<file path="src/rtl/z_hilo_writeback_pkg.sv">
// Shared definitions for the HI/LO result writeback block: FSM state
// encoding and the default datapath width.
package z_hilo_writeback_pkg;

  localparam int WIDTH_DEF = 32;

  typedef enum logic [2:0] {
    ST_IDLE    = 3'd0,
    ST_HELD    = 3'd1,
    ST_SEND_LO = 3'd2,
    ST_SEND_HI = 3'd3,
    ST_DONE    = 3'd4
  } state_t;

endpackage

</file>
<file path="src/rtl/z_hilo_writeback_reg_en.sv">
// Enable-loaded register with asynchronous clear; holds one half of the
// captured ALU result pair.
module reg_en #(
  parameter int WIDTH = 32
) (
  input  logic             clock,
  input  logic             clear,
  input  logic             en_i,
  input  logic [WIDTH-1:0] d_i,
  output logic [WIDTH-1:0] q_o
);

  logic [WIDTH-1:0] q_q;

  // Load on enable, otherwise hold; clear wipes the held value.
  always_ff @(posedge clock or posedge clear) begin
    if (clear) q_q <= '0;
    else if (en_i) q_q <= d_i;
  end

  assign q_o = q_q;

endmodule

</file>
<file path="src/rtl/z_hilo_writeback.sv">
// Captures an ALU result pair (ZHI/ZLO), streams it to a ready/valid bus
// (LO word first, HI word only for 64-bit results) and commits the
// architectural HI/LO registers on the final accepted word.
module z_hilo_writeback
  import z_hilo_writeback_pkg::*;
#(
  parameter int WIDTH = WIDTH_DEF
) (
  input  logic             clock,
  input  logic             clear,
  input  logic             z_in,
  input  logic [WIDTH-1:0] zhi_d,
  input  logic [WIDTH-1:0] zlo_d,
  input  logic             wide_op,
  input  logic             wb_start,
  input  logic             bus_ready,
  output logic [WIDTH-1:0] bus_out,
  output logic             bus_valid,
  output logic [WIDTH-1:0] hi_q,
  output logic [WIDTH-1:0] lo_q,
  output logic             busy,
  output logic             done,
  output logic             overrun
);

  state_t           state_q, state_d;
  logic             wide_q;
  logic             overrun_q;
  logic [WIDTH-1:0] zhi_r, zlo_r;
  logic             can_capture;
  logic             capture_en;
  logic             dropped;
  logic             final_xfer;

  // A new result can only be taken while no writeback is in flight.
  assign can_capture = (state_q == ST_IDLE) || (state_q == ST_HELD);
  assign capture_en  = z_in && can_capture;
  assign dropped     = z_in && !can_capture;

  reg_en #(.WIDTH(WIDTH)) u_zhi (
    .clock (clock),
    .clear (clear),
    .en_i  (capture_en),
    .d_i   (zhi_d),
    .q_o   (zhi_r)
  );

  reg_en #(.WIDTH(WIDTH)) u_zlo (
    .clock (clock),
    .clear (clear),
    .en_i  (capture_en),
    .d_i   (zlo_d),
    .q_o   (zlo_r)
  );

  // Next-state logic and bus/status outputs; bus_out is driven only from
  // the held registers, never from the ALU inputs.
  always_comb begin
    state_d    = state_q;
    bus_valid  = 1'b0;
    bus_out    = '0;
    busy       = 1'b0;
    done       = 1'b0;
    final_xfer = 1'b0;
    case (state_q)
      ST_IDLE: begin
        if (z_in) state_d = ST_HELD;
      end
      ST_HELD: begin
        // A fresh capture takes priority over starting the writeback.
        if (z_in) state_d = ST_HELD;
        else if (wb_start) state_d = ST_SEND_LO;
      end
      ST_SEND_LO: begin
        busy      = 1'b1;
        bus_valid = 1'b1;
        bus_out   = zlo_r;
        if (bus_ready) begin
          if (wide_q) begin
            state_d = ST_SEND_HI;
          end else begin
            state_d    = ST_DONE;
            final_xfer = 1'b1;
          end
        end
      end
      ST_SEND_HI: begin
        busy      = 1'b1;
        bus_valid = 1'b1;
        bus_out   = zhi_r;
        if (bus_ready) begin
          state_d    = ST_DONE;
          final_xfer = 1'b1;
        end
      end
      ST_DONE: begin
        busy    = 1'b1;
        done    = 1'b1;
        state_d = ST_IDLE;
      end
      default: state_d = ST_IDLE;
    endcase
  end

  // State register, width flag, overrun pulse and HI/LO commit.
  always_ff @(posedge clock or posedge clear) begin
    if (clear) begin
      state_q   <= ST_IDLE;
      wide_q    <= 1'b0;
      overrun_q <= 1'b0;
      hi_q      <= '0;
      lo_q      <= '0;
    end else begin
      state_q   <= state_d;
      overrun_q <= dropped;
      if (capture_en) wide_q <= wide_op;
      if (final_xfer) begin
        lo_q <= zlo_r;
        if (wide_q) hi_q <= zhi_r;
      end
    end
  end

  assign overrun = overrun_q;

endmodule

</file>
<file path="config.mk">
export PLATFORM = asap7
export DESIGN_NAME = z_hilo_writeback
export DESIGN_NICKNAME = d
export VERILOG_FILES = /design/src/rtl/z_hilo_writeback_pkg.sv /design/src/rtl/z_hilo_writeback_reg_en.sv /design/src/rtl/z_hilo_writeback.sv
export SDC_FILE = /design/constraint.sdc
export NUM_CORES = 1
export LEC_CHECK = 0
export BUFFER_PORTS_ARGS = -buffer_cell BUFx2_ASAP7_75t_R
export CAP_MARGIN = 5
export CORE_ASPECT_RATIO = 1.75
export CORE_MARGIN = 1.2
export CORE_UTILIZATION = 45
export CORNER = TC
export DETAILED_ROUTE_END_ITERATION = 16
export GPL_ROUTABILITY_DRIVEN = 0
export PLACE_DENSITY = 0.7
export SYNTH_ARGS = -nofsm -noshare
export SYNTH_HDL_FRONTEND = slang
export SYNTH_SLANG_ARGS = --single-unit
</file>
<file path="constraint.sdc">
# times in ps, capacitances in fF
create_clock -name clock -period 530 [get_ports clock]
set_input_delay 106 -clock clock [delete_from_list [all_inputs] [get_ports clock]]
set_output_delay 106 -clock clock [all_outputs]
set_load 2 [all_outputs]
</file>
==> impl_results.md, run 1 <==
* Worst slack, placed at 144 ps
* Die height at 21.4 µm
* First-pass GRT wire length at 3.16 mm
* Critical path cell sequence: INVx2 -> AND2x4 -> OA211x2 -> BUFx2
* Pleak at 0.0792 µW
* #FFs+latches synth at 133
* Tcrit/Tclk final at 83.4%
* WL final at 2.05 mm
* Actual slew at the worst max-slew pin at 259 ps
* Setup Skew at 4.99 ps
* # clock sinks at 133
* FP Rows at 69
* Count of hold-fix buffers inserted at cts at 0
* CTS clk-pin slew, worst paths at 15 ps
* Int Power at 1030 µW
* DRT iter0 DRCs at 110
* Layout cell share with drive strength beyond 1 at 39.9%
* CTS tree: done
* Setup TNS Final at 0 ps
* P_sw at 610 µW
* Unrepaired setup endpoints after global routing: false
* HPWL Detailed at 1.46 mm
* Vias in the first global route at 5966
* Synth Flop Type: DFFASRHQNx1
* Postcts setup bufs at 0
* Mapped cell area at 93.3 µm²
* Outcome: complete, no violations
* # DRC at 0
* Fmax at 2260 MHz
* Clock latency at the later pin of the worst-skew pair at 84 ps
* CP max stage delay at 72 ps
* Total power draw at 1640 µW
* Die area at 285 µm²
* Syn avg cell area at 0.151 µm²
* Vias at 6464
* Sequential power share at 38.8%
* Rel. slew slack at 18.9%
* Worst Path Arrival at 336 ps
* Synth Instances at 619
* Top Ports at 170
* Post-synth ARST share at 100%
* Sequential area share after synthesis at 54.1%
* Pin count of the biggest net entering global routing at 131
* Vias per cell at 6.14
* # setup viols final at 0
* Setup Crit Path Kind: flop to output port
* N_diodes at 0
* Clk buf depth at 2
* Max Slew Vio Count at 0
* Total CTS buffers at 17
* Commonest non-fill, non-tap cell in the layout: BUFx2
* Yosys cell types at 25
* Starting Density at 46.4%
* Final nets at 972
* Remaining Overflow, GRT at 0
* CP Capture Type: output port
* CP delay by family, top: flip-flops
* Hold Crit Class: input port to asynchronous set/reset pin
* Maximum fanout along the worst path at 70
* Most frequent cells in the layout: BUFx2 (169), DFFASRHQNx1 (133), TIEHIx1 (133)
* Fin. Hold Viols at 0
* PortBufs at 169
* Buf/Inv on CP at 2
* Clock power frac at 17.8%
* VDD IR-drop max at 5080 µV
* Drt wl/cell at 1.95 µm
* Final antenna-violating net count at 0
* Max_cap viols at 0
* CTS-repair resized insts at 0
* CTS Root Cell: BUFx4
* Area growth syn-to-layout at 24.7%
* Comb power frac at 43.4%
* CP max stage cell: DFFASRHQNx1
* Global router's overall resource usage at 8.78%
* Sw frac at 37.1%
* Width of the die at 13.3 µm
* Tmin final at 442 ps
* PD cells at 14100 nW/µm²
* Fill cell count at 1149
* H-tree depth reported by CTS at 4
* Final worst slack at 87.8 ps
* Core ar. at 201 µm²
* Synth warn at 1
* CP required at 424 ps
* Drt pass-1 iters at 4
* Startpoint Class: flop
cell usage after synthesis, types with 7 or more instances:
master,instances,area [µm²]
AND2x2,14,1.22
BUFx3,12,1.05
OA21x2,99,10.1
BUFx2,16,1.17
AND2x4,7,1.02
INVx1,102,4.46
AOI21x1,32,3.73
AND3x1,14,1.22
AO21x1,23,2.01
DFFASRHQNx1,133,50.4
NAND2x1,109,9.54
OA211x2,33,3.85
sequential cells by signal, indices dropped and copies added (netlist names):
name       flops
hi_q          32
lo_q          32
u_zhi.q_o     32
u_zlo.q_o     32
state_q        3
overrun        1
wide_q         1
area by class of cell:
class	instances	area, µm²	share of cell area, %
Clock buffer	19	3.78	3.25
Clock inverter	13	1.20	1.03
Inverter	106	4.77	4.10
Multi-Input combinational cell	338	33.4	28.7
Sequential cell	133	50.4	43.3
Tap cell	138	4.02	3.46
Tie cell	133	5.82	5.00
Timing Repair Buffer	173	12.9	11.1
power by group through the flow:
stage               Clock (µW)  Sequential [µW]  Combinational (µW)
finish                     293              637                 714
global route               305              647                 752
CTS                        295              638                 720
detailed placement           0              644                 718
global placement             0              645                 713
floorplan                    0              631                 579
cell families (layout without fill, tap and decap cells):
group,after synthesis,in the layout,synth area share (%)
AO/OA/AOI/OAI,187,187,21.1
buffers and inverters,147,311,10.0
flip-flops,133,133,54.1
other,1,133,0.0469
AND/OR/NAND/NOR,151,151,14.7
path summary, 6_finish.rpt:
kind,to,slack [ps],cells after the start,start
min in group clock,overrun,43,2,z_in
max reg2reg,lo_q[16],142,4,state_q[0]
max in group asynchronous,lo_q[11],334,3,clear
min reg2reg,lo_q[23],58,1,lo_q[23]
min,hi_q[0],42,2,clear
max,bus_out[15],88,4,state_q[1]
per-layer routing:
layer	track usage [%]	up-vias	wire (µm)
M5	3.30	0	96
M2	17.6	3603	697
M1	-	2396	-
M4	3.45	102	180
M6	0	0	0
M3	18.6	363	1080
M7	0	-	0
per-stage QoR:
stage	utilization, %	instances	instance area (µm²)	hold WS (ps)
finish	57.8	1053	116	41.9
global route	57.8	1053	116	31.8
CTS	57.8	1053	116	40.4
detailed placement	55.4	1021	111	58.7
global placement	55.4	1021	111	58.1
floorplan	-	751	99.0	56.1
Note: power is estimated with default switching activity, not from simulation.
==> run 2, diff against run 1 <==
--- a/config.mk
+++ b/config.mk
@@ -13,7 +13,7 @@
 export CORNER = TC
 export DETAILED_ROUTE_END_ITERATION = 16
 export GPL_ROUTABILITY_DRIVEN = 0
-export PLACE_DENSITY = 0.7
+export PLACE_DENSITY = 0.72
 export SYNTH_ARGS = -nofsm -noshare
 export SYNTH_HDL_FRONTEND = slang
 export SYNTH_SLANG_ARGS = --single-unit
==> constraint.sdc (replaced) <==
# times in ps, capacitances in fF
create_clock -name clock -period 390 [get_ports clock]
set_input_delay 78 -clock clock [delete_from_list [all_inputs] [get_ports clock]]
set_output_delay 78 -clock clock [all_outputs]
set_load 2 [all_outputs]
==> run 2 against run 1 <==
Non-clock buffer count up 7. Sequential power is 36% higher. Clock skew increased by 0.99 ps. Hold slack worse by 30 ps. Clock-buffer cell count up 4. Combinational power rose by 38%. Die area unchanged. Setup slack worse by 77 ps. First-iteration DRC count increased by 11%. Critical path type unchanged.
==> impl_results.md, run 2 (synthesized netlist as in run 1, its figures left out) <==
* # DRC at 0
* Fmax at 2630 MHz
* Layout cell share with drive strength beyond 1 at 40.4%
* Vias at 6580
* CTS clk-pin slew, worst paths at 15 ps
* N_diodes at 0
* Die area at 285 µm²
* Global router's overall resource usage at 9.08%
* Core ar. at 201 µm²
* Pleak at 0.0810 µW
* Count of hold-fix buffers inserted at cts at 0
* Area of the multi-input gates at 33.6 µm²
* Final antenna-violating net count at 0
* FF-to-FF setup slack at 76 ps
* Vias per cell at 6.20
* Hold Crit Class: input port to asynchronous set/reset pin
* Final nets at 980
* Tcrit/Tclk final at 97.4%
* Fill cell count at 1115
* Max Slew Vio Count at 0
* Worst Path Arrival at 302 ps
* Commonest non-fill, non-tap cell in the layout: BUFx2
* DRT iter0 DRCs at 122
* Setup TNS Final at 0 ps
* Drt wl/cell at 2.01 µm
* Maximum fanout along the worst path at 28
* Setup Skew at 5.98 ps
* CTS tree: done
* Vias in the first global route at 6038
* HPWL Detailed at 1.54 mm
* Starting Density at 46.4%
* Clock latency at the later pin of the worst-skew pair at 84 ps
* Total CTS buffers at 17
* Top Ports at 170
* Rel. slew slack at 58.4%
* Unrepaired setup endpoints after global routing: true
* First-pass GRT wire length at 3.25 mm
* CP Capture Type: output port
* Width of the die at 13.3 µm
* PortBufs at 169
* Outcome: complete, no violations
* Area growth syn-to-layout at 25.8%
* Clk buf depth at 2
* Setup Crit Path Kind: flop to output port
* H-tree depth reported by CTS at 4
* Drt pass-1 iters at 4
* Die height at 21.4 µm
* Fin. Hold Viols at 0
* Startpoint Class: flop
* Register area at 50.4 µm²
* Post-DP Area at 112 µm²
* CP required at 312 ps
* Actual slew at the worst max-slew pin at 133 ps
* Remaining Overflow, GRT at 0
* # clock sinks at 133
* Max_cap viols at 0
* CTS Root Cell: BUFx4
* Tmin final at 380 ps
* Total power draw at 2260 µW
* FP Rows at 69
* VDD IR-drop max at 8450 µV
* WL final at 2.13 mm
* Final Instance Area at 117 µm²
* # setup viols final at 0
* Most frequent cells in the layout: BUFx2 (170), DFFASRHQNx1 (133), TIEHIx1 (133)
* Pin count of the biggest net entering global routing at 71
* PD cells at 19300 nW/µm²
[run 2: layer usage]
metal / vias up / GRT usage (%) / wire (µm)
M7: - / 0 / 0
M6: 0 / 0 / 0
M5: 2 / 4.22 / 142
M4: 121 / 3.08 / 180
M3: 418 / 19.0 / 1110
M2: 3626 / 18.1 / 696
M1: 2413 / - / -
[run 2: timing repair]
| item | CTS | global route |
|---|---|---|
| resized for setup | 1 | 1 |
| setup endpoints to repair | 32 | 32 |
| pin swaps | 0 | 1 |
| cloned | 0 | 1 |
| setup buffers | 0 | 0 |
| hold endpoints to repair | 0 | 0 |
[run 2: where the power goes]
group	total, µW	leakage, µW	switching (µW)	internal [µW]
sequential	866	0.0252	157	709
clock	410	0.00742	169	241
combinational	983	0.0484	500	483
total	2260	0.0810	826	1430
[run 2: final timing paths]
| check | from | to | cells past startpoint |
|---|---|---|---|
| worst max-delay path | state_q[0] | bus_out[26] | 4 |
| min in group clock | z_in | overrun | 2 |
| worst max register to register | state_q[0] | hi_q[22] | 5 |
| worst min-delay path | clear | lo_q[16] | 2 |
| max in group asynchronous | clear | hi_q[26] | 3 |
| worst min register to register | lo_q[26] | lo_q[26] | 1 |
[run 2: through the flow]
stage	hold WS [ps]	cells	setup WS (ps)	utilization (%)
final	11.7	1061	10.3	58.3
after global routing	7.95	1061	-1.52	58.3
after CTS	11.5	1060	3.47	58.3
after detailed placement	58.5	1028	78.4	55.7
after global placement	57.9	1028	80.8	55.7
after floorplan	56.1	751	114	-
[run 2: layout make-up]
type	count	share of cell area (%)
Sequential cell	133	43.0
Clock inverter	9	0.671
Tie cell	133	4.96
Tap cell	138	3.43
Clock buffer	23	3.75
Multi-Input combinational cell	339	28.6
Inverter	106	4.06
Timing Repair Buffer	180	11.5
[run 2: worst max-delay path, cell delays in order (launching register included)]
cell	delay, ps
DFFASRHQNx1	69
BUFx4	56
NAND2x1	18
OA211x2	41
BUFx2	23
==> run 3, diff against run 2 <==
--- a/config.mk
+++ b/config.mk
@@ -9,11 +9,11 @@
 export CAP_MARGIN = 5
 export CORE_ASPECT_RATIO = 1.75
 export CORE_MARGIN = 1.2
-export CORE_UTILIZATION = 45
+export CORE_UTILIZATION = 50
 export CORNER = TC
 export DETAILED_ROUTE_END_ITERATION = 16
 export GPL_ROUTABILITY_DRIVEN = 0
-export PLACE_DENSITY = 0.72
+export PLACE_DENSITY = 0.79
 export SYNTH_ARGS = -nofsm -noshare
 export SYNTH_HDL_FRONTEND = slang
 export SYNTH_SLANG_ARGS = --single-unit
==> run 3 against run 2 <==
Fmax up 3.9%. Clock power down 4%. Final cell count about the same. Sequential power about the same.
==> impl_results.md, run 3 (synthesized netlist as in run 1, its figures left out) <==
* VDD IR-drop max at 7880 µV
* Top Ports at 170
* Sequential power share at 38.4%
* Most frequent cells in the layout: BUFx2 (170), DFFASRHQNx1 (133), TIEHIx1 (133)
* Fmax at 2740 MHz
* P_sw at 831 µW
* Final hold slack at 14.6 ps
* Max_cap viols at 0
* Starting Density at 51.0%
* Unrepaired setup endpoints after global routing: false
* First-pass GRT wire length at 3.19 mm
* Rel. slew slack at 45.3%
* # clock sinks at 133
* Worst Path Arrival at 288 ps
* Final nets at 986
* H-tree depth reported by CTS at 4
* Int Power at 1430 µW
* Global router's overall resource usage at 9.69%
* CTS clk-pin slew, worst paths at 15 ps
* Hold Crit Class: input port to flop
* Setup Skew at 5.50 ps
* PortBufs at 169
* R2R depth at 7
* CP Capture Type: output port
* Clock latency at the later pin of the worst-skew pair at 83 ps
* Core ar. at 183 µm²
* Startpoint Class: flop
* Total CTS buffers at 17
* Tcrit/Tclk final at 93.7%
* M3 routed WL at 1.09 mm
* Fill cell count at 961
* Count of hold-fix buffers inserted at cts at 0
* Clk buf depth at 2
* Area growth syn-to-layout at 26.2%
* Fin. Hold Viols at 0
* PD cells at 19200 nW/µm²
* N_diodes at 0
* FP Rows at 66
* Drt pass-1 iters at 4
* CTS Root Cell: BUFx4
* # DRC at 0
* Hold_sp: z_in
* Maximum fanout along the worst path at 35
* Routed wl M4 at 217 µm
* Worst R2R End: lo_q[17]
* Comb power frac at 44.2%
* Die area at 260 µm²
* Sw frac at 36.8%
* Hold Path Depth at 2
* Vias in the first global route at 6164
* Die height at 20.5 µm
* Actual slew at the worst max-slew pin at 175 ps
* Outcome: complete, no violations
* Vias at 6578
* Vias per cell at 6.21
* Setup Crit Path Kind: flop to output port
* Finished Core Util at 64.4%
* WL final at 2.09 mm
* Max Slew Vio Count at 0
* FF-to-FF setup slack at 93 ps
* Drt wl/cell at 1.97 µm
* Remaining Overflow, GRT at 0
* Hold endpoint: overrun
* Reg-to-Reg Start: state_q[0]
* CP required at 312 ps
* CTS tree: done
* Setup TNS Final at 0 ps
* Commonest non-fill, non-tap cell in the layout: BUFx2
* Width of the die at 12.7 µm
* # setup viols final at 0
* Pin count of the biggest net entering global routing at 75
* Clock power frac at 17.4%
* Pleak at 0.0818 µW
* DRT iter0 DRCs at 136
* Layout cell share with drive strength beyond 1 at 40.7%
* Final antenna-violating net count at 0
* HPWL Detailed at 1.52 mm
* WL M2 at 637 µm
* Tmin final at 366 ps
==> run 3: cell types whose count changed in the layout (fill, tap and decap cells not counted), sizes merged <==
cell and change:
INV +2, BUF +3
==> run 3: final cells by class <==
type                            instances  area [µm²]  share of cell area (%)
Tap cell                              132        3.85                    3.27
Tie cell                              133        5.82                    4.94
Inverter                              106        4.80                    4.08
Timing Repair inverter                  1      0.0875                  0.0743
Timing Repair Buffer                  185        14.2                    12.1
Sequential cell                       133        50.4                    42.8
Multi-Input combinational cell        339        33.6                    28.6
Clock buffer                           21        4.05                    3.44
Clock inverter                         10       0.860                   0.731
==> run 3: power by group through the flow <==
stage | clock (µW) | combinational [µW] | sequential [µW]
global placement | 0 | 975 | 874
detailed placement | 0 | 982 | 877
global route | 408 | 1050 | 881
finish | 393 | 998 | 866
floorplan | 0 | 787 | 855
CTS | 396 | 986 | 868
==> run 3: critical path, stage by stage, from the launching register on <==
cell	delay [ps]
DFFASRHQNx1	71
INVx2	20
AND2x6	40
OA211x2	46
BUFx2	23
==> run 3: metal layers <==
metal  vias to the layer above  share of wire (%)  global-route usage [%]
M7                           -                  0                       0
M6                           0                  0                       0
M5                           0                6.9                    4.70
M4                         110                 10                    3.41
M3                         444                 52                    20.7
M2                        3600                 30                    18.5
M1                        2424                  -                       -
==> run 3: stage by stage <==
| stage | power (µW) | instance area, µm² | worst slack, ps | std cells |
|---|---|---|---|---|
| global placement | 1850 | 112 | 81.8 | 1025 |
| finish | 2260 | 118 | 24.4 | 1060 |
| global route | 2340 | 118 | 14.1 | 1060 |
| detailed placement | 1860 | 112 | 79.3 | 1025 |
| CTS | 2250 | 117 | 1.58 | 1056 |
| floorplan | 1640 | 99.1 | 114 | 751 |
==> run 3: how the worst max path moves through the flow <==
| stage | from | endpoint | slack [ps] | cells past startpoint |
|---|---|---|---|---|
| after floorplan | state_q[1] | bus_out[15] | 114 | 5 |
| after global placement | state_q[1] | bus_out[7] | 82 | 4 |
| after detailed placement | state_q[1] | bus_out[1] | 79 | 4 |
| after CTS | state_q[0] | bus_out[15] | 2 | 4 |
| after global routing | state_q[1] | bus_out[22] | 14 | 4 |
| final | state_q[1] | bus_out[22] | 24 | 4 |
==> run 3: what timing repair did <==
action                                  4_1_cts  5_1_grt
pin swaps                                     0        0
setup buffers                                 0        2
endpoints found under the setup margin       32       32
resized for setup                             1        2
cloned                                        0        2
